--- src/rtl/lsu_rmw_if.sv ---
// CPU request/response and word-memory signals of the load/store unit.
// The slave modport is the unit itself; the master modport is its environment
// (CPU pipeline plus data memory).
interface lsu_rmw_if #(
    parameter int ADDR_WIDTH = 32,
    parameter int DATA_WIDTH = 32
);
    logic                  req_valid;
    logic                  req_ready;
    logic                  req_write;
    logic [1:0]            req_size;
    logic                  req_signed;
    logic [ADDR_WIDTH-1:0] req_addr;
    logic [DATA_WIDTH-1:0] req_wdata;
    logic                  resp_valid;
    logic [DATA_WIDTH-1:0] resp_rdata;
    logic                  misaligned;
    logic [ADDR_WIDTH-1:0] dmem_addr;
    logic                  dmem_write_enable;
    logic [DATA_WIDTH-1:0] dmem_writedata;
    logic [DATA_WIDTH-1:0] dmem_readdata;

    modport master (
        output req_valid, req_write, req_size, req_signed, req_addr, req_wdata,
        output dmem_readdata,
        input  req_ready, resp_valid, resp_rdata, misaligned,
        input  dmem_addr, dmem_write_enable, dmem_writedata
    );

    modport slave (
        input  req_valid, req_write, req_size, req_signed, req_addr, req_wdata,
        input  dmem_readdata,
        output req_ready, resp_valid, resp_rdata, misaligned,
        output dmem_addr, dmem_write_enable, dmem_writedata
    );
endinterface

--- src/rtl/lsu_rmw.sv ---
// Load/store unit in front of a word-addressed data memory: byte addresses and
// byte/half/word accesses become word traffic, loads are sign/zero extended,
// sub-word stores are read-modify-write, misaligned/illegal accesses are
// rejected without touching memory. Only DATA_WIDTH = 32 is supported.
module lsu_rmw #(
    parameter int ADDR_WIDTH = 32,
    parameter int DATA_WIDTH = 32
) (
    input logic      clk,
    input logic      rst,
    lsu_rmw_if.slave bus
);
    typedef enum logic [2:0] {
        IDLE, LOAD, STORE, RMW_RD, RMW_WR, RESP
    } state_t;

    state_t                state;
    logic [ADDR_WIDTH-1:0] addr_q;
    logic [1:0]            size_q;
    logic                  signed_q;
    logic [DATA_WIDTH-1:0] wdata_q;

    logic                  req_bad;
    logic [7:0]            lane_b;
    logic [15:0]           lane_h;
    logic [DATA_WIDTH-1:0] load_val;
    logic [DATA_WIDTH-1:0] merge_val;

    assign bus.req_ready = (state == IDLE);

    // Reject misaligned half/word accesses and the illegal size encoding.
    always_comb begin
        case (bus.req_size)
            2'b01:   req_bad = bus.req_addr[0];
            2'b10:   req_bad = |bus.req_addr[1:0];
            2'b11:   req_bad = 1'b1;
            default: req_bad = 1'b0;
        endcase
    end

    // Select the addressed little-endian lane of the read word and extend it.
    always_comb begin
        case (addr_q[1:0])
            2'b00:   lane_b = bus.dmem_readdata[7:0];
            2'b01:   lane_b = bus.dmem_readdata[15:8];
            2'b10:   lane_b = bus.dmem_readdata[23:16];
            default: lane_b = bus.dmem_readdata[31:24];
        endcase
        lane_h = addr_q[1] ? bus.dmem_readdata[31:16] : bus.dmem_readdata[15:0];
        case (size_q)
            2'b00:   load_val = {{24{signed_q & lane_b[7]}}, lane_b};
            2'b01:   load_val = {{16{signed_q & lane_h[15]}}, lane_h};
            default: load_val = bus.dmem_readdata;
        endcase
    end

    // Replace only the addressed byte/half of the read word with store data.
    always_comb begin
        merge_val = bus.dmem_readdata;
        if (size_q == 2'b00) begin
            case (addr_q[1:0])
                2'b00:   merge_val[7:0]   = wdata_q[7:0];
                2'b01:   merge_val[15:8]  = wdata_q[7:0];
                2'b10:   merge_val[23:16] = wdata_q[7:0];
                default: merge_val[31:24] = wdata_q[7:0];
            endcase
        end else if (addr_q[1]) begin
            merge_val[31:16] = wdata_q[15:0];
        end else begin
            merge_val[15:0] = wdata_q[15:0];
        end
    end

    // Access sequencer with registered memory strobes and response outputs.
    // The merged word is captured straight into dmem_writedata at the end of
    // RMW_RD, so that register doubles as the read-modify-write merge register.
    always_ff @(posedge clk) begin
        if (rst) begin
            state                 <= IDLE;
            addr_q                <= '0;
            size_q                <= '0;
            signed_q              <= 1'b0;
            wdata_q               <= '0;
            bus.resp_valid        <= 1'b0;
            bus.resp_rdata        <= '0;
            bus.misaligned        <= 1'b0;
            bus.dmem_addr         <= '0;
            bus.dmem_write_enable <= 1'b0;
            bus.dmem_writedata    <= '0;
        end else begin
            case (state)
                IDLE: begin
                    if (bus.req_valid) begin
                        addr_q        <= bus.req_addr;
                        size_q        <= bus.req_size;
                        signed_q      <= bus.req_signed;
                        wdata_q       <= bus.req_wdata;
                        bus.dmem_addr <= {2'b00, bus.req_addr[ADDR_WIDTH-1:2]};
                        if (req_bad) begin
                            state          <= RESP;
                            bus.resp_valid <= 1'b1;
                            bus.misaligned <= 1'b1;
                        end else if (!bus.req_write) begin
                            state <= LOAD;
                        end else if (bus.req_size == 2'b10) begin
                            state                 <= STORE;
                            bus.dmem_write_enable <= 1'b1;
                            bus.dmem_writedata    <= bus.req_wdata;
                        end else begin
                            state <= RMW_RD;
                        end
                    end
                end
                LOAD: begin
                    state          <= RESP;
                    bus.resp_valid <= 1'b1;
                    bus.resp_rdata <= load_val;
                end
                STORE: begin
                    state                 <= RESP;
                    bus.dmem_write_enable <= 1'b0;
                    bus.resp_valid        <= 1'b1;
                end
                RMW_RD: begin
                    state                 <= RMW_WR;
                    bus.dmem_write_enable <= 1'b1;
                    bus.dmem_writedata    <= merge_val;
                end
                RMW_WR: begin
                    state                 <= RESP;
                    bus.dmem_write_enable <= 1'b0;
                    bus.resp_valid        <= 1'b1;
                end
                RESP: begin
                    state              <= IDLE;
                    bus.resp_valid     <= 1'b0;
                    bus.resp_rdata     <= '0;
                    bus.misaligned     <= 1'b0;
                    bus.dmem_addr      <= '0;
                    bus.dmem_writedata <= '0;
                end
                default: state <= IDLE;
            endcase
        end
    end
endmodule
--- src/flat_wrapper.sv ---
// flat-port wrapper written by rule: the top's interface ports become plain ports
module lsu_rmw_flat 
#(
    parameter int ADDR_WIDTH = 32,
    parameter int DATA_WIDTH = 32
)
  (clk, rst, bus_req_valid, bus_req_write, bus_req_size, bus_req_signed, bus_req_addr, bus_req_wdata, bus_dmem_readdata, bus_req_ready, bus_resp_valid, bus_resp_rdata, bus_misaligned, bus_dmem_addr, bus_dmem_write_enable, bus_dmem_writedata);
  lsu_rmw_if #(.ADDR_WIDTH(ADDR_WIDTH), .DATA_WIDTH(DATA_WIDTH)) bus_i ();
  input logic clk;
  input logic rst;
  input wire logic [$bits(bus_i.req_valid)-1:0] bus_req_valid;
  input wire logic [$bits(bus_i.req_write)-1:0] bus_req_write;
  input wire logic [$bits(bus_i.req_size)-1:0] bus_req_size;
  input wire logic [$bits(bus_i.req_signed)-1:0] bus_req_signed;
  input wire logic [$bits(bus_i.req_addr)-1:0] bus_req_addr;
  input wire logic [$bits(bus_i.req_wdata)-1:0] bus_req_wdata;
  input wire logic [$bits(bus_i.dmem_readdata)-1:0] bus_dmem_readdata;
  output wire logic [$bits(bus_i.req_ready)-1:0] bus_req_ready;
  output wire logic [$bits(bus_i.resp_valid)-1:0] bus_resp_valid;
  output wire logic [$bits(bus_i.resp_rdata)-1:0] bus_resp_rdata;
  output wire logic [$bits(bus_i.misaligned)-1:0] bus_misaligned;
  output wire logic [$bits(bus_i.dmem_addr)-1:0] bus_dmem_addr;
  output wire logic [$bits(bus_i.dmem_write_enable)-1:0] bus_dmem_write_enable;
  output wire logic [$bits(bus_i.dmem_writedata)-1:0] bus_dmem_writedata;
  assign bus_i.req_valid = bus_req_valid;
  assign bus_i.req_write = bus_req_write;
  assign bus_i.req_size = bus_req_size;
  assign bus_i.req_signed = bus_req_signed;
  assign bus_i.req_addr = bus_req_addr;
  assign bus_i.req_wdata = bus_req_wdata;
  assign bus_i.dmem_readdata = bus_dmem_readdata;
  assign bus_req_ready = bus_i.req_ready;
  assign bus_resp_valid = bus_i.resp_valid;
  assign bus_resp_rdata = bus_i.resp_rdata;
  assign bus_misaligned = bus_i.misaligned;
  assign bus_dmem_addr = bus_i.dmem_addr;
  assign bus_dmem_write_enable = bus_i.dmem_write_enable;
  assign bus_dmem_writedata = bus_i.dmem_writedata;
  lsu_rmw #(.ADDR_WIDTH(ADDR_WIDTH), .DATA_WIDTH(DATA_WIDTH)) u_core (.clk(clk), .rst(rst), .bus(bus_i));
endmodule
--- config.mk ---
export PLATFORM = ihp-sg13g2
export DESIGN_NAME = lsu_rmw_flat
export DESIGN_NICKNAME = d
export VERILOG_FILES = /design/src/rtl/lsu_rmw_if.sv /design/src/rtl/lsu_rmw.sv /design/src/flat_wrapper.sv
export SDC_FILE = /design/constraint.sdc
export NUM_CORES = 1
export LEC_CHECK = 0
export BUFFER_PORTS_ARGS = -buffer_cell sg13g2_buf_2
export CORE_MARGIN = 18
export CORE_UTILIZATION = 54
export CTS_BUF_LIST = sg13g2_buf_8 sg13g2_buf_16
export CTS_CLUSTER_DIAMETER = 50
export CTS_CLUSTER_SIZE = 5
export DETAILED_ROUTE_END_ITERATION = 10
export PLACE_DENSITY = 0.83
export SETUP_SLACK_MARGIN = 0.2
export SKIP_LAST_GASP = 1
export SYNTH_ARGS = -nofsm -noshare
export SYNTH_HDL_FRONTEND = slang
export SYNTH_SLANG_ARGS = --single-unit
--- constraint.sdc ---
create_clock -name clk -period 1.3 [get_ports clk]
set_input_delay 0.065 -clock clk [delete_from_list [all_inputs] [get_ports clk]]
set_output_delay 0.065 -clock clk [all_outputs]
set_load 0.01 [all_outputs]
--- ihp-sg13g2_excerpts/config.mk ---
# Some lines of ihp-sg13g2/config.mk
# The design's config.mk overrides what is set with ?=.
export DONT_USE_CELLS += \
sg13g2_lgcp_1 \
sg13g2_sighold \
sg13g2_slgcp_1 \
sg13g2_dfrbp_2
export CORE_MARGIN ?= 17.5
export PLACE_DENSITY ?= 0.65
export MIN_ROUTING_LAYER    ?= Metal2
export MAX_ROUTING_LAYER    ?= Metal5
--- ihp-sg13g2_excerpts/tech.lef ---
# Some lines of ihp-sg13g2/lef/sg13g2_tech.lef
LAYER Metal1
  TYPE ROUTING ;
  DIRECTION HORIZONTAL ;
  PITCH 0.42 ;
  WIDTH 0.16 ;
END Metal1
LAYER Metal2
  TYPE ROUTING ;
  DIRECTION VERTICAL ;
  PITCH 0.48 ;
  WIDTH 0.20 ;
END Metal2
LAYER Metal3
  TYPE ROUTING ;
  DIRECTION HORIZONTAL ;
  PITCH 0.42 ;
  WIDTH 0.20 ;
END Metal3
LAYER Metal4
  TYPE ROUTING ;
  DIRECTION VERTICAL ;
  PITCH 0.48 ;
  WIDTH 0.20 ;
END Metal4
LAYER Metal5
  TYPE ROUTING ;
  DIRECTION HORIZONTAL ;
  PITCH 0.42 ;
  WIDTH 0.20 ;
END Metal5
# Some lines of ihp-sg13g2/lef/sg13g2_stdcell.lef
SITE CoreSite
  CLASS CORE ;
  SIZE 0.48 BY 3.78 ;
END CoreSite
--- ihp-sg13g2_excerpts/setRC.tcl ---
# Some lines of ihp-sg13g2/setRC.tcl
# Resistance in kohm and capacitance in pF, per um of wire. Final timing uses extracted values instead.
set_layer_rc -layer Metal2 -resistance 2.53519E-03 -capacitance 1.69121E-04
set_layer_rc -layer Metal3 -resistance 1.54329E-03 -capacitance 1.82832E-04
set_layer_rc -layer Metal4 -resistance 6.31424E-04 -capacitance 1.66454E-04
set_layer_rc -layer Metal5 -resistance 6.84051E-04 -capacitance 8.57431E-05
set_wire_rc -signal -resistance 2.07259E-03 -capacitance 1.73072E-04
set_wire_rc -clock -resistance 2.48603E-03 -capacitance 1.44812E-04
--- ihp-sg13g2_excerpts/cells.lib ---
/* An excerpt, not the whole library; the values are those that the flow read. Cells: for some kinds
   of gate, the type with the most total area after synthesis (run 1). It also covers part of the
   worst setup path after synthesis (run 1). Delay tables are given for some arcs of that path, cut
   to the rows and columns near its slews and loads. Of an arc's conditions, only those that set its
   delay on the path are kept. The other tables are samples, cut to their first index points. Other
   cells, attributes and tables are omitted. */
/* ihp-sg13g2/lib/sg13g2_stdcell_typ_1p20V_25C.lib */
library (sg13g2_stdcell_typ_1p20V_25C) {
  delay_model : table_lookup;
  capacitive_load_unit (1,pf);
  leakage_power_unit : "1pW";
  time_unit : "1ns";
  voltage_unit : "1V";
  nom_temperature : 25;
  nom_voltage : 1.2;
  operating_conditions (sg13g2_stdcell_typ_1p20V_25C) {
    process : 1;
    temperature : 25;
    voltage : 1.2;
  }
  lu_table_template (TIMING_DELAY_7x7ds1) {
    variable_1 : input_net_transition;
    variable_2 : total_output_net_capacitance;
  }
  power_lut_template (passive_POWER_7x1ds1) {
    variable_1 : input_transition_time;
  }
  cell (sg13g2_a21oi_1) {
    area : 9.072;
    cell_leakage_power : 114.477;
    pin (Y) {
      direction : "output";
      function : "!((A1*A2)+B1)";
      max_capacitance : 0.3;
    }
    pin (A1) {
      direction : "input";
      capacitance : 0.00301392;
      rise_capacitance : 0.00298592;
      fall_capacitance : 0.00304192;
    }
    pin (A2) {
      direction : "input";
      capacitance : 0.00304949;
      rise_capacitance : 0.00309582;
      fall_capacitance : 0.00300316;
    }
    pin (B1) {
      direction : "input";
      capacitance : 0.00287829;
      rise_capacitance : 0.0029488;
      fall_capacitance : 0.00280779;
    }
  }
  cell (sg13g2_a21oi_2) {
    area : 14.5152;
    pin (Y) {
      direction : "output";
      function : "!((A1*A2)+B1)";
      max_capacitance : 0.6;
      timing () {
        related_pin : "B1";
        timing_sense : negative_unate;
        timing_type : combinational;
        when : "(A1 * !A2)";
        cell_rise (TIMING_DELAY_7x7ds1) {
          index_1 ("0.0186, 0.0966");
          index_2 ("0.001, 0.0468, 0.078");
          values ( \
            "0.0401992, 0.177198, 0.267732", \
            "0.0660543, 0.212434, 0.303201" \
          );
        }
      }
    }
    pin (A1) {
      direction : "input";
      capacitance : 0.00581304;
      rise_capacitance : 0.00575811;
      fall_capacitance : 0.00586796;
    }
    pin (A2) {
      direction : "input";
      capacitance : 0.00608028;
      rise_capacitance : 0.00617136;
      fall_capacitance : 0.0059892;
    }
    pin (B1) {
      direction : "input";
      capacitance : 0.00564011;
      rise_capacitance : 0.00578165;
      fall_capacitance : 0.00549856;
    }
  }
  cell (sg13g2_and4_1) {
    area : 14.5152;
    pin (X) {
      direction : "output";
      function : "(A*B*C*D)";
      max_capacitance : 0.3;
      timing () {
        related_pin : "B";
        timing_sense : positive_unate;
        timing_type : combinational;
        cell_rise (TIMING_DELAY_7x7ds1) {
          index_1 ("0.174, 0.3294");
          index_2 ("0.001, 0.0234");
          values ( \
            "0.18056, 0.26552", \
            "0.217087, 0.304998" \
          );
        }
      }
    }
    pin (A) {
      direction : "input";
      capacitance : 0.00236977;
      rise_capacitance : 0.0023564;
      fall_capacitance : 0.00238314;
    }
    pin (B) {
      direction : "input";
      capacitance : 0.00249579;
      rise_capacitance : 0.00253026;
      fall_capacitance : 0.00246131;
    }
    pin (C) {
      direction : "input";
      capacitance : 0.00249119;
      rise_capacitance : 0.00253497;
      fall_capacitance : 0.00244741;
    }
    pin (D) {
      direction : "input";
      capacitance : 0.00249915;
      rise_capacitance : 0.00255237;
      fall_capacitance : 0.00244592;
    }
  }
  cell (sg13g2_buf_16) {
    area : 45.36;
    pin (X) {
      direction : "output";
      function : "A";
      max_capacitance : 4.8;
      timing () {
        related_pin : "A";
        timing_sense : positive_unate;
        timing_type : combinational;
        cell_rise (TIMING_DELAY_7x7ds1) {
          index_1 ("0.0186, 0.0966, 0.174");
          index_2 ("0.001, 0.3744");
          values ( \
            "0.0559696, 0.129942", \
            "0.09361, 0.168776", \
            "0.118026, 0.195208" \
          );
        }
      }
    }
    pin (A) {
      direction : "input";
      capacitance : 0.0170499;
      rise_capacitance : 0.0173358;
      fall_capacitance : 0.016764;
    }
  }
  cell (sg13g2_dfrbpq_1) {
    area : 48.9888;
    cell_leakage_power : 510.516;
    pin (Q) {
      direction : "output";
      function : "IQ";
      max_capacitance : 0.3;
      timing () {
        related_pin : "CLK";
        timing_sense : non_unate;
        timing_type : rising_edge;
        cell_fall (TIMING_DELAY_7x7ds1) {
          index_1 ("0.0186, 0.0966");
          index_2 ("0.001, 0.0234, 0.039");
          values ( \
            "0.154285, 0.209118, 0.243731", \
            "0.191894, 0.246853, 0.281603" \
          );
        }
      }
    }
    pin (CLK) {
      direction : "input";
      capacitance : 0.00276968;
      rise_capacitance : 0.00296935;
      fall_capacitance : 0.00253673;
      internal_power () {
        rise_power (passive_POWER_7x1ds1) {
          index_1 ("0.0186, 0.0966, 0.174");
          values ( \
            "0.0110468, 0.0106605, 0.0106869" \
          );
        }
      }
    }
    pin (D) {
      direction : "input";
      capacitance : 0.00141962;
      rise_capacitance : 0.00140953;
      fall_capacitance : 0.00142972;
    }
    pin (RESET_B) {
      direction : "input";
      capacitance : 0.00508666;
      rise_capacitance : 0.00509659;
      fall_capacitance : 0.00507838;
    }
    ff (IQ,IQN) {
      clear : "RESET_B'";
      clocked_on : "CLK";
      next_state : "D";
    }
  }
  cell (sg13g2_mux2_1) {
    area : 18.144;
    cell_leakage_power : 246.339;
    pin (X) {
      direction : "output";
      function : "(!S*A0)+(S*A1)";
      max_capacitance : 0.3;
    }
    pin (A0) {
      direction : "input";
      capacitance : 0.00278055;
      rise_capacitance : 0.00282301;
      fall_capacitance : 0.00273808;
    }
    pin (A1) {
      direction : "input";
      capacitance : 0.00288461;
      rise_capacitance : 0.0029269;
      fall_capacitance : 0.00284232;
    }
    pin (S) {
      direction : "input";
      capacitance : 0.00505031;
      rise_capacitance : 0.00509659;
      fall_capacitance : 0.00500403;
    }
  }
  cell (sg13g2_nand2_1) {
    area : 7.2576;
    cell_leakage_power : 81.2456;
    pin (Y) {
      direction : "output";
      function : "!(A*B)";
      max_capacitance : 0.3;
    }
    pin (A) {
      direction : "input";
      capacitance : 0.00288593;
      rise_capacitance : 0.00292764;
      fall_capacitance : 0.00284422;
    }
    pin (B) {
      direction : "input";
      capacitance : 0.00297812;
      rise_capacitance : 0.00309603;
      fall_capacitance : 0.0028602;
    }
  }
  cell (sg13g2_nand2b_2) {
    area : 14.5152;
    pin (Y) {
      direction : "output";
      function : "!(!A_N*B)";
      max_capacitance : 0.6;
      timing () {
        related_pin : "A_N";
        timing_sense : positive_unate;
        timing_type : combinational;
        cell_rise (TIMING_DELAY_7x7ds1) {
          index_1 ("0.0186, 0.0966");
          index_2 ("0.001, 0.0468, 0.078");
          values ( \
            "0.0679004, 0.13623, 0.179769", \
            "0.107314, 0.176272, 0.219833" \
          );
        }
      }
    }
    pin (A_N) {
      direction : "input";
      capacitance : 0.00219968;
      rise_capacitance : 0.00223209;
      fall_capacitance : 0.00216728;
    }
    pin (B) {
      direction : "input";
      capacitance : 0.00561566;
      rise_capacitance : 0.00570838;
      fall_capacitance : 0.00552294;
    }
  }
  cell (sg13g2_nor3_2) {
    area : 16.3296;
    pin (Y) {
      direction : "output";
      function : "!(A+B+C)";
      max_capacitance : 0.6;
      timing () {
        related_pin : "A";
        timing_sense : negative_unate;
        timing_type : combinational;
        cell_rise (TIMING_DELAY_7x7ds1) {
          index_1 ("0.0186, 0.0966");
          index_2 ("0.001, 0.0468, 0.078");
          values ( \
            "0.0698204, 0.274513, 0.411829", \
            "0.0948904, 0.301871, 0.439684" \
          );
        }
      }
    }
    pin (A) {
      direction : "input";
      capacitance : 0.00575969;
      rise_capacitance : 0.00569391;
      fall_capacitance : 0.00582547;
    }
    pin (B) {
      direction : "input";
      capacitance : 0.0057518;
      rise_capacitance : 0.00575015;
      fall_capacitance : 0.00575344;
    }
    pin (C) {
      direction : "input";
      capacitance : 0.00557185;
      rise_capacitance : 0.00574315;
      fall_capacitance : 0.00540054;
    }
  }
  cell (sg13g2_o21ai_1) {
    area : 9.072;
    cell_leakage_power : 126.64;
    pin (Y) {
      direction : "output";
      function : "!((A1+A2)*B1)";
      max_capacitance : 0.3;
      timing () {
        related_pin : "A2";
        timing_sense : negative_unate;
        timing_type : combinational;
        cell_fall (TIMING_DELAY_7x7ds1) {
          index_1 ("0.0186, 0.0966");
          index_2 ("0.001, 0.0234");
          values ( \
            "0.0393224, 0.133673", \
            "0.0625656, 0.168741" \
          );
        }
      }
    }
    pin (A1) {
      direction : "input";
      capacitance : 0.00337155;
      rise_capacitance : 0.00346418;
      fall_capacitance : 0.00327892;
    }
    pin (A2) {
      direction : "input";
      capacitance : 0.0033406;
      rise_capacitance : 0.00352754;
      fall_capacitance : 0.00315366;
    }
    pin (B1) {
      direction : "input";
      capacitance : 0.00320963;
      rise_capacitance : 0.00329962;
      fall_capacitance : 0.00311964;
    }
  }
}
Cells and area after synthesis (run 1), for the excerpt's cell types
Cells by type: dfrbpq_1 (number 121, area of all instances 5927.6 um^2); nand2_1 (number 154, area of all instances 1117.7 um^2); o21ai_1 (number 81, area of all instances 734.8 um^2); a21oi_1 (number 79, area of all instances 716.7 um^2); mux2_1 (number 22, area of all instances 399.2 um^2); a21oi_2 (number 22, area of all instances 319.3 um^2); buf_16 (number 5, area of all instances 226.8 um^2); nor3_2 (number 3, area of all instances 49.0 um^2); and4_1 (number 2, area of all instances 29.0 um^2); nand2b_2 (number 1, area of all instances 14.5 um^2); types not in the excerpt (25) (number 264, area of all instances 2510.9 um^2); total (number 754, area of all instances 12045.6 um^2).

Slew, load and delay along the worst setup path after synthesis (run 1)
OpenSTA, ideal clock, no wires.

Path kind: register -> register. Launch clock arrival: 0.0000 ns.

Arc by arc: dfrbpq_1 (arc CLK to Q, edge in and out rise to fall, slew at the input 0.0000 ns, fanout 1, load capacitance 0.0168 pF, arc delay 0.1839 ns); buf_16 (arc A to X, edge in and out fall to fall, slew at the input 0.0597 ns, fanout 10, load capacitance 0.0380 pF, arc delay 0.0893 ns); nor3_2 (arc A to Y, edge in and out fall to rise, slew at the input 0.0244 ns, fanout 6, load capacitance 0.0243 pF, arc delay 0.1758 ns); and4_1 (arc B to X, edge in and out rise to rise, slew at the input 0.1862 ns, fanout 3, load capacitance 0.0075 pF, arc delay 0.2082 ns); nand2b_2 (arc A_N to Y, edge in and out rise to rise, slew at the input 0.0585 ns, fanout 1, load capacitance 0.0173 pF, arc delay 0.1126 ns); buf_16 (arc A to X, edge in and out rise to rise, slew at the input 0.0536 ns, fanout 8, load capacitance 0.0795 pF, arc delay 0.0885 ns); buf_16 (arc A to X, edge in and out rise to rise, slew at the input 0.0349 ns, fanout 10, load capacitance 0.0364 pF, arc delay 0.0709 ns); o21ai_1 (arc A2 to Y, edge in and out rise to fall, slew at the input 0.0238 ns, fanout 1, load capacitance 0.0055 pF, arc delay 0.0600 ns); a21oi_2 (arc B1 to Y, edge in and out fall to rise, slew at the input 0.0562 ns, fanout 1, load capacitance 0.0014 pF, arc delay 0.0540 ns).

Arrival: 1.0431 ns. Required time: 1.1783 ns. Path slack: 0.1352 ns.

==> results by group, run 1 <==
Run status
  – Outcome: finished with violations
  – Failing checks: max-fanout violations, negative setup slack

STA
  – Relative slew slack: 91.5%
  – Clk_skew: 0.0157 ns
  – Final Setup Violations: 1
  – Final worst path period need: 1.30 ns
  – Setup slack after layout: -0.00000644 ns
  – Least-Margin Pin Slew: 0.213 ns
  – Final Hold Vio Count: 0
  – Tcrit/Tclk final: 100%
  – Fin. max-slew vios: 0
  – Max-fanout violation count: 1
  – Worst hold slack: 0.0295 ns
  – RSZ-0062 raised after global routing: true
  – Max Clk Rate: 0.769 GHz

Layout
  – Ant diodes: 0
  – Commonest non-fill, non-tap cell in the layout: buf_2
  – Share of cells above drive strength 1: 31.6%
  – Fill cell count: 647
  – Final instance area: 18900 um2
  – Most frequent cells in the layout: buf_2 (240), nand2_1 (141), tiehi (121)
  – P&R area growth vs syn: 57.2%
  – Final net count: 1403

Critical path
  – Worst EP arrival: 1.54 ns
  – Max incr delay on CP: 0.20 ns
  – Critical path's slowest cell: dfrbpq_2
  – Crit path to: u_core.bus.resp_rdata[20]$_SDFFE_PP0P_
  – Cell family with most CP delay: simple AND/OR/NAND/NOR gates
  – Crit Reg-Reg Startpoint: u_core.state[1]$_SDFFE_PP0P_
  – Startpoint Class: flop
  – CP endpoint kind: flop
  – Worst path buffer plus inverter count: 3
  – WP data required: 1.54 ns
  – Worst r2r path cells: 8
  – Crit path cell chain: nand2b_2 -> nor3_2 -> buf_1 -> buf_2 -> and2_2 -> buf_8 -> a22oi_1 -> nand2_2
  – Crit path kind: flop to flop
  – Number of stages on the worst setup path: 8
  – FF-to-FF End: u_core.bus.resp_rdata[20]$_SDFFE_PP0P_
  – Start point of the critical path: u_core.state[1]$_SDFFE_PP0P_
  – CP Max Fanout: 8
  – Slack of the worst reg-to-reg path: -0.000006 ns

Power and ir drop
  – Cell Pwr Density: 667 nW/um2
  – Overall power: 12.6 mW
  – Static leakage: 398 nW
  – Worst IR Drop VDD: 0.0168 V

Clock network
  – Worst-skew pair later-pin latency: 0.38 ns
  – Clock Pin Slew Worst Setup and Hold Paths: 0.02 ns
  – CTS tree: built
  – H-tree depth: 5
  – CTS Sinks: 121
  – Root Driver: buf_8
  – Longest Clk Path Bufs: 3
  – CTS buffer count: 49

Routing
  – Drt pass-1 iters: 5
  – Vias: 8622
  – Vias per inst: 6.61
  – Remaining DRCs: 0
  – ANT nets after route: 0
  – Final WL: 46.1 mm
  – DR iter-0 viols: 1101
  – Wire length per cell: 35.3 um

Floorplanning
  – Core Rows: 39
  – Die area: 34400 um2
  – Initial Utilization: 54.9%
  – Num tapcells: 0
  – Die Width: 185 um
  – Die height: 185 um
  – Placeable Area: 21900 um2
  – Number of placed I/O pins: 203

Logic synthesis
  – Register area share after synthesis: 49.2%
  – Netlist Area Pre-Place: 12000 um2
  – Leading area contributor after synthesis: dfrbpq_1
  – Synth Flop Type: dfrbpq_1
  – #FFs+latches synth: 121
  – Mapped Cells: 754
  – Yosys warnings: 1
  – Yosys top cell area share: 49.2%
  – Mean Syn Cell Area: 16.0 um2
  – Largest cells by area after synthesis: dfrbpq_1 (49%), nand2_1 (9.3%), o21ai_1 (6.1%), a21oi_1 (5.9%), a22oi_1 (4.9%)
  – Unique cell type count in the Yosys netlist: 35

Global routing
  – Vias in the first global route: 7588
  – First-pass GRT wire length: 58.4 mm
  – Largest net degree at the start of global routing: 17
  – Initial antenna violation count: 0
  – Total Routing Usage GR: 15.5%
  – GRT overflow: 0

Placement
  – GP Congestion: 0.560
  – Post-DP Area: 14800 um2
  – Buffers on Ports: 200
  – DP Wirelength: 25.4 mm

Job
  – Max-cap violations: 0

Worst hold path
  – Worst hold path type: input pin to flop
==> where the power goes <==
group	internal, mW	total [mW]	switching (mW)
Combinational	0.846	1.83	0.986
Sequential	5.39	5.52	0.134
Clock	3.66	5.29	1.62
==> metal layers <==
layer,track usage [%],vias up,wire (um)
Metal1,-,3692,-
Metal2,41.3,4071,22400
Metal3,21.0,819,16900
Metal4,2.13,40,6560
Metal5,0,-,244
==> metrics by stage <==
step              TNS [ns]  cells  setup slack, ns  utilization [%]
3_3_place_gp             0   1115           0.0867             67.5
3_5_place_dp             0   1115           0.0231             67.5
2_1_floorplan            0    875            0.168                -
6_report       -0.00000644   1305      -0.00000644             86.4
4_1_cts                  0   1272            0.183             82.3
5_1_grt            -0.0542   1305          -0.0319             86.4
==> synth_stat cells, types with 2 or more instances <==
cell type / number
mux2_1: 22
inv_1: 19
or2_1: 3
and4_1: 2
nor3_1: 19
o21ai_1: 81
dfrbpq_1: 121
buf_16: 5
nand3_1: 11
buf_1: 30
a22oi_1: 54
nor4_1: 3
and2_1: 9
nor2_1: 33
buf_8: 3
nor3_2: 3
a221oi_1: 8
a21oi_1: 79
nor4_2: 2
nand2b_1: 12
buf_2: 28
a21oi_2: 22
nor2b_1: 13
nand3b_1: 4
nand2_1: 154
buf_4: 5
==> sequential cells by signal, summed over array words and instances, names as in the netlist <==
signal	count
u_core.bus.dmem_write_enable	1
u_core.size_q	2
u_core.signed_q	1
u_core.bus.resp_valid	1
u_core.bus.misaligned	1
u_core.addr_q	2
u_core.bus.dmem_addr	30
u_core.bus.dmem_writedata	32
u_core.wdata_q	16
u_core.state	3
u_core.bus.resp_rdata	32
==> worst min-delay path by stage <==
stage | end | startpoint | cells after the start | slack, ns
4_1_cts | u_core.bus.resp_rdata[12]$_SDFFE_PP0P_ | bus_dmem_readdata[12] | 5 | 0.007
3_3_place_gp | u_core.state[1]$_SDFFE_PP0P_ | bus_req_write | 3 | 0.23
6_report | u_core.bus.resp_rdata[11]$_SDFFE_PP0P_ | bus_dmem_readdata[11] | 5 | 0.03
2_1_floorplan | u_core.state[1]$_SDFFE_PP0P_ | bus_req_write | 2 | 0.16
3_5_place_dp | u_core.state[1]$_SDFFE_PP0P_ | bus_req_write | 3 | 0.24
5_1_grt | u_core.bus.resp_rdata[11]$_SDFFE_PP0P_ | bus_dmem_readdata[11] | 5 | 0.003
==> timing repair <==
| item | CTS | global route |
|---|---|---|
| setup buffers | 11 | 29 |
| hold buffers | 90 | 4 |
| hold endpoints to repair | 105 | 4 |
| pin swaps | 8 | 38 |
| gates resized for setup | 41 | 119 |
| endpoints found under the setup margin | 115 | 115 |
| gates cloned | 0 | 0 |
==> worst reg2reg max path, stage delays in order (launching register included) <==
cell	delay (ns)
dfrbpq_2	0.20
nand2b_2	0.14
nor3_2	0.16
buf_1	0.11
buf_2	0.11
and2_2	0.17
buf_8	0.11
a22oi_1	0.10
nand2_2	0.08
==> cell families (layout without fill, tap and decap cells) <==
logic type	count (synthesis)	count (layout)	share of synthesized area (%)
other	2	123	0.121
AOI/OAI and AO/OA	245	245	20.6
buffers and inverters	90	520	7.85
xor gates and xnor gates	1	1	0.121
DFF	121	121	49.2
muxes	23	23	3.63
and+or+nand+nor	272	272	18.4
==> final cells by class <==
cell class | instances | area [um2] | area share, %
Sequential cell | 121 | 5940 | 31.3
Timing Repair Buffer | 445 | 5110 | 27.0
Multi-Input combinational cell | 541 | 5350 | 28.3
Clock buffer | 49 | 1500 | 7.94
Clock inverter | 7 | 38.1 | 0.201
Tie cell | 123 | 893 | 4.71
Inverter | 19 | 107 | 0.565
No activity file was read; power rests on OpenSTA's default activity.
==> run 2: changes to the inputs <==
--- a/config.mk
+++ b/config.mk
@@ -7,14 +7,14 @@
 export LEC_CHECK = 0
 export BUFFER_PORTS_ARGS = -buffer_cell sg13g2_buf_2
 export CORE_MARGIN = 18
-export CORE_UTILIZATION = 54
+export CORE_UTILIZATION = 49
 export CTS_BUF_LIST = sg13g2_buf_8 sg13g2_buf_16
 export CTS_CLUSTER_DIAMETER = 50
 export CTS_CLUSTER_SIZE = 5
 export DETAILED_ROUTE_END_ITERATION = 10
-export PLACE_DENSITY = 0.83
+export PLACE_DENSITY = 0.79
 export SETUP_SLACK_MARGIN = 0.2
-export SKIP_LAST_GASP = 1
+export SKIP_CTS_REPAIR_TIMING = 1
 export SYNTH_ARGS = -nofsm -noshare
 export SYNTH_HDL_FRONTEND = slang
 export SYNTH_SLANG_ARGS = --single-unit
==> constraint.sdc (replaced) <==
create_clock -name clk -period 1.1 [get_ports clk]
set_input_delay 0.055 -clock clk [delete_from_list [all_inputs] [get_ports clk]]
set_output_delay 0.055 -clock clk [all_outputs]
set_load 0.01 [all_outputs]
==> run 2 against run 1 <==
Net effect: the flow still finishes with violations (max-fanout violations, negative setup slack); cell area is 5.5% higher; hold slack worse by 0.015 ns; clock-buffer cell count stayed put; clock power is 16% higher; via count is 7.6% lower; core utilization is 3.9 points lower; critical path type unchanged; largest cell class unchanged.
==> results by group, run 2 (synthesized netlist as in run 1, its figures left out) <==
Floorplanning
  – Number of placed I/O pins: 203
  – Placeable Area: 24300 um2
  – Die Width: 193 um
  – Num tapcells: 0
  – Initial Utilization: 49.7%
  – Die height: 193 um
  – Die area: 37200 um2
  – Core Rows: 41

Layout
  – Final instance area: 20000 um2
  – Ant diodes: 0
  – Util after Layout: 82.4%
  – P&R area growth vs syn: 66.0%
  – Final net count: 1407
  – Layout Cells excl Fill: 1309
  – Most frequent cells in the layout: buf_2 (231), tiehi (121), dfrbpq_1 (114)
  – Commonest non-fill, non-tap cell in the layout: buf_2
  – Share of cells above drive strength 1: 40.4%
  – Largest regs: u_core.bus.dmem_writedata: 32 flops, u_core.bus.resp_rdata: 32 flops, u_core.bus.dmem_addr: 30 flops

Routing
  – ANT nets after route: 0
  – Remaining DRCs: 0
  – Final WL: 40.5 mm
  – Drt pass-1 iters: 7
  – Vias: 7971
  – DR iter-0 viols: 719
  – Wire length per cell: 31.0 um
  – Vias per inst: 6.09

STA
  – RSZ-0062 raised after global routing: true
  – Relative slew slack: 89.0%
  – Tcrit/Tclk final: 109%
  – Final Setup Violations: 93
  – Max Clk Rate: 0.837 GHz
  – Least-Margin Pin Slew: 0.276 ns
  – Setup slack after layout: -0.0954 ns
  – Worst hold slack: 0.0144 ns
  – Final Hold Vio Count: 0
  – Fin. max-slew vios: 0
  – Final worst path period need: 1.20 ns
  – Max-fanout violation count: 1
  – Clk_skew: 0.00894 ns

Placement
  – Dpl cells: 1135
  – Post-DP Area: 15600 um2
  – GP Congestion: 0.548
  – Buffers on Ports: 200
  – DP Wirelength: 25.7 mm

Clock network
  – CTS tree: built
  – Worst-skew pair later-pin latency: 0.37 ns
  – Longest Clk Path Bufs: 3
  – Root Driver: buf_8
  – H-tree depth: 5
  – CTS buffer count: 49
  – CTS Sinks: 121
  – Clock Pin Slew Worst Setup and Hold Paths: 0.02 ns

Global routing
  – First-pass GRT wire length: 47.7 mm
  – Total Routing Usage GR: 11.4%
  – Initial antenna violation count: 0
  – GRT overflow: 0
  – Largest net degree at the start of global routing: 17
  – Vias in the first global route: 6932

Critical path
  – FF-to-FF End: u_core.bus.dmem_addr[26]$_SDFFE_PP0P_
  – WP data required: 1.33 ns
  – Slack of the worst reg-to-reg path: -0.1 ns
  – Cell family with most CP delay: buffers and inverters
  – Crit path cell chain: nor3_2 -> buf_2 -> buf_8 -> and2_2 -> buf_16 -> buf_8 -> nand2_2 -> a21oi_1
  – Worst EP arrival: 1.43 ns
  – Crit path kind: flop to flop
  – Critical path's slowest cell: dfrbpq_2
  – Worst r2r path cells: 8
  – CP Max Fanout: 8
  – CP endpoint kind: flop
  – Worst path buffer plus inverter count: 4
  – Max incr delay on CP: 0.20 ns
  – Most used cell, CP: buf_8
  – Startpoint Class: flop
  – Crit Reg-Reg Startpoint: u_core.state[0]$_SDFFE_PP0P_

Power and ir drop
  – Static leakage: 499 nW
  – Cell Pwr Density: 755 nW/um2
  – Worst IR Drop VDD: 0.0104 V

Job
  – Max-cap violations: 0

Run status
  – Failing checks: max-fanout violations, negative setup slack
  – Outcome: finished with violations

Worst hold path
  – Hold depth: 4
  – Hold path startpoint: bus_dmem_readdata[0]
  – Worst hold path type: input pin to flop
  – Hold endpoint: u_core.bus.resp_rdata[0]$_SDFFE_PP0P_
-- run 2: metal layers --
layer | wire length [um] | global-route usage (%)
Metal3 | 15600 | 17.7
Metal4 | 4170 | 0.541
Metal2 | 20700 | 28.5
Metal5 | 48 | 0
-- run 2: tightest hold or removal path, delay by kind of cell --
family                 cells  cell delay [ns]
buffers and inverters      1             0.07
AOI/OAI and AO/OA          2             0.15
and+or+nand+nor            1             0.07
-- run 2: area by class of cell --
| class | count | area [um2] |
|---|---|---|
| Sequential cell | 121 | 5940 |
| Tie cell | 123 | 893 |
| Timing Repair Buffer | 449 | 5760 |
| Fill cell | 805 | 4260 |
| Clock buffer | 49 | 1500 |
| Inverter | 19 | 103 |
| Clock inverter | 7 | 38.1 |
| Multi-Input combinational cell | 541 | 5760 |
-- run 2: where the power goes --
part,internal (mW),switching (mW)
Combinational,1.23,1.19
Sequential,6.37,0.147
Clock,4.32,1.82
Total,11.9,3.16
-- run 2: how the worst max path moves through the flow --
stage | from | to | slack [ns] | cells past startpoint
after detailed placement | u_core.state[0]$_SDFFE_PP0P_ | u_core.bus.dmem_writedata[19]$_SDFFE_PP0P_ | -0.05 | 7
after floorplan | u_core.state[2]$_SDFFE_PP0P_ | u_core.bus.dmem_writedata[15]$_SDFFE_PP0P_ | -0.03 | 8
final | u_core.state[0]$_SDFFE_PP0P_ | u_core.bus.dmem_addr[26]$_SDFFE_PP0P_ | -0.1 | 8
after global routing | u_core.state[0]$_SDFFE_PP0P_ | u_core.bus.dmem_addr[27]$_SDFFE_PP0P_ | -0.17 | 7
after CTS | u_core.state[1]$_SDFFE_PP0P_ | u_core.bus.dmem_addr[27]$_SDFFE_PP0P_ | -0.06 | 6
after global placement | u_core.addr_q[0]$_SDFFE_PP0P_ | u_core.bus.dmem_writedata[26]$_SDFFE_PP0P_ | -0.003 | 7
-- run 2: per-stage QoR --
step | TNS, ns | total power, mW | worst slack (ns)
6_report | -3.72 | 15.1 | -0.0954
5_1_grt | -8.74 | 15.5 | -0.169
4_1_cts | -1.99 | 14.3 | -0.0645
3_5_place_dp | -1.02 | 8.22 | -0.0530
3_3_place_gp | -0.00725 | 8.18 | -0.00321
2_1_floorplan | -1.02 | 7.61 | -0.0308
==> run 3: changes to the inputs <==
--- a/config.mk
+++ b/config.mk
@@ -6,13 +6,13 @@
 export NUM_CORES = 1
 export LEC_CHECK = 0
 export BUFFER_PORTS_ARGS = -buffer_cell sg13g2_buf_2
-export CORE_MARGIN = 18
+export CORE_MARGIN = 30
 export CORE_UTILIZATION = 49
 export CTS_BUF_LIST = sg13g2_buf_8 sg13g2_buf_16
 export CTS_CLUSTER_DIAMETER = 50
 export CTS_CLUSTER_SIZE = 5
 export DETAILED_ROUTE_END_ITERATION = 10
-export PLACE_DENSITY = 0.79
+export PLACE_DENSITY_LB_ADDON = 0.05
 export SETUP_SLACK_MARGIN = 0.2
 export SKIP_CTS_REPAIR_TIMING = 1
 export SYNTH_ARGS = -nofsm -noshare
==> run 3 against run 2 <==
Net effect: highest routed layer unchanged; first-iteration DRC count fell by 39%; critical path depth fell by 2; the flow still finishes with violations (max-fanout violations, negative setup slack); critical endpoint is now u_core.bus.dmem_writedata[13]$_SDFFE_PP0P_; register-to-register slack improved by 0.04 ns; clock-buffer cell count did not move; flip-flop and latch count did not move.
==> results by group, run 3 (synthesized netlist as in run 1, its figures left out) <==
Run status
  – Outcome: finished with violations
  – Failing checks: max-fanout violations, negative setup slack

Placement
  – GP Congestion: 0.567
  – DP Wirelength: 28.7 mm
  – Buffers on Ports: 200

Job
  – Max-cap violations: 0

STA
  – Tcrit/Tclk final: 105%
  – Worst hold slack: 0.00516 ns
  – Least-Margin Pin Slew: 0.267 ns
  – Final Hold Vio Count: 0
  – Setup slack after layout: -0.0511 ns
  – RSZ-0062 raised after global routing: true
  – Clk_skew: 0.00594 ns
  – Max Clk Rate: 0.869 GHz
  – Fin. max-slew vios: 0
  – Final worst path period need: 1.15 ns
  – Relative slew slack: 89.4%
  – Max-fanout violation count: 1
  – Final Setup Violations: 3

Routing
  – Wire length per cell: 29.4 um
  – Vias: 7485
  – Drt pass-1 iters: 5
  – DR iter-0 viols: 441
  – Final WL: 39.0 mm
  – Remaining DRCs: 0
  – Metal2 Wirelength: 20.6 mm
  – Wire length on Metal4: 1.98 mm
  – ANT nets after route: 0
  – Metal3 WL: 16.4 mm
  – Vias per inst: 5.64

Global routing
  – Largest net degree at the start of global routing: 17
  – Initial antenna violation count: 0
  – First-pass GRT wire length: 50.6 mm
  – GRT overflow: 0
  – Vias in the first global route: 6921
  – Total Routing Usage GR: 9.56%

Clock network
  – Worst-skew pair later-pin latency: 0.37 ns
  – CTS tree: built
  – H-tree depth: 5
  – Longest Clk Path Bufs: 3
  – Clock Pin Slew Worst Setup and Hold Paths: 0.03 ns
  – CTS buffer count: 49
  – Root Driver: buf_8
  – CTS Sinks: 121

Critical path
  – CP endpoint kind: flop
  – Crit path kind: flop to flop
  – Startpoint Class: flop
  – Critical path's slowest cell: dfrbpq_2
  – CP Max Fanout: 8
  – WP data required: 1.34 ns
  – Crit path cell chain: buf_1 -> nor3_2 -> or2_2 -> a22oi_1 -> a221oi_1 -> nor2_1
  – Worst EP arrival: 1.39 ns
  – Max incr delay on CP: 0.23 ns
  – Cell family with most CP delay: simple AND/OR/NAND/NOR gates
  – Worst path buffer plus inverter count: 1

Power and ir drop
  – Register share of total power: 43.5%
  – Static leakage: 483 nW
  – Switching power: 3.04 mW
  – Cell internal pwr: 11.9 mW
  – Sw Share: 20.3%
  – Cell Pwr Density: 747 nW/um2
  – Comb power frac: 15.7%
  – Clock power share: 40.8%
  – Worst IR Drop VDD: 0.0217 V

Layout
  – Commonest non-fill, non-tap cell in the layout: buf_2
  – P&R area growth vs syn: 66.0%
  – Util after Layout: 82.5%
  – Fill cell count: 890
  – Multi-input gate area: 5740 um2
  – Most frequent cells in the layout: buf_2 (232), tiehi (121), dfrbpq_1 (114)
  – Ant diodes: 0
  – Share of cells above drive strength 1: 39.2%
  – Reg area: 5940 um2
  – Largest regs: u_core.bus.dmem_writedata: 32 flops, u_core.bus.resp_rdata: 32 flops, u_core.bus.dmem_addr: 30 flops
  – Final net count: 1423

Floorplanning
  – Num tapcells: 0
  – Number of placed I/O pins: 203
  – Die area: 47000 um2
  – Die height: 217 um
  – Die Width: 217 um
  – Initial Utilization: 49.7%
  – Core Rows: 41
  – Placeable Area: 24300 um2

Worst hold path
  – Worst hold path type: input pin to flop
-- run 3: changes by cell type in the layout (fill, tap and decap cells not counted), sizes merged --
cell / delta
inv: +1
dlygate4sd3: +1
buf: +15
-- run 3: path summary, 6_finish.rpt --
check | from | endpoint | slack [ns] | depth (start not counted)
min | bus_dmem_readdata[15] | u_core.bus.resp_rdata[15]$_SDFFE_PP0P_ | 0.005 | 3
max reg2reg | u_core.addr_q[0]$_SDFFE_PP0P_ | u_core.bus.dmem_writedata[13]$_SDFFE_PP0P_ | -0.05 | 6
min reg2reg | u_core.bus.dmem_writedata[31]$_SDFFE_PP0P_ | u_core.bus.dmem_writedata[31]$_SDFFE_PP0P_ | 0.29 | 2
max | u_core.addr_q[0]$_SDFFE_PP0P_ | u_core.bus.dmem_writedata[13]$_SDFFE_PP0P_ | -0.05 | 6
-- run 3: area by class of cell --
cell class | count | area share, %
inverters | 19 | 0.544
repair buffers | 465 | 28.9
multi-input cells | 541 | 28.7
flip-flops and latches | 121 | 29.7
clock buffers | 49 | 7.52
clock inverters | 8 | 0.218
tie cells | 123 | 4.46
-- run 3: per-stage QoR --
step           TNS, ns  std cells  setup WS, ns  total power, mW  area, um2
2_1_floorplan    -1.02        875       -0.0308             7.61      13500
3_3_place_gp    -0.373       1155       -0.0438             8.26      15800
3_5_place_dp    -0.760       1155       -0.0580             8.29      15800
4_1_cts          -1.66       1212       -0.0727             14.4      17300
5_1_grt          -2.04       1326       -0.0806             15.4      20000
6_report       -0.0585       1326       -0.0511             14.9      20000
-- run 3: worst register-to-register path, stage delays in order, from the launching register on --
cell	delay, ns
dfrbpq_2	0.23
buf_1	0.10
nor3_2	0.13
or2_2	0.17
a22oi_1	0.12
a221oi_1	0.19
nor2_1	0.08
-- run 3: power by group through the flow --
stage	clock network [mW]	logic (mW)	registers, mW
2_1_floorplan	0	1.06	6.55
6_report	6.10	2.34	6.51
4_1_cts	6.11	1.75	6.50
3_5_place_dp	0	1.74	6.54
5_1_grt	6.36	2.51	6.53
3_3_place_gp	0	1.73	6.54
-- run 3: routing by layer --
metal,GRT usage [%],part of all wire [%],vias up
Metal1,-,-,3746
Metal2,23.2,53,3463
Metal3,15.5,42,274
Metal4,0.485,5.1,2
Metal5,0,0.056,-
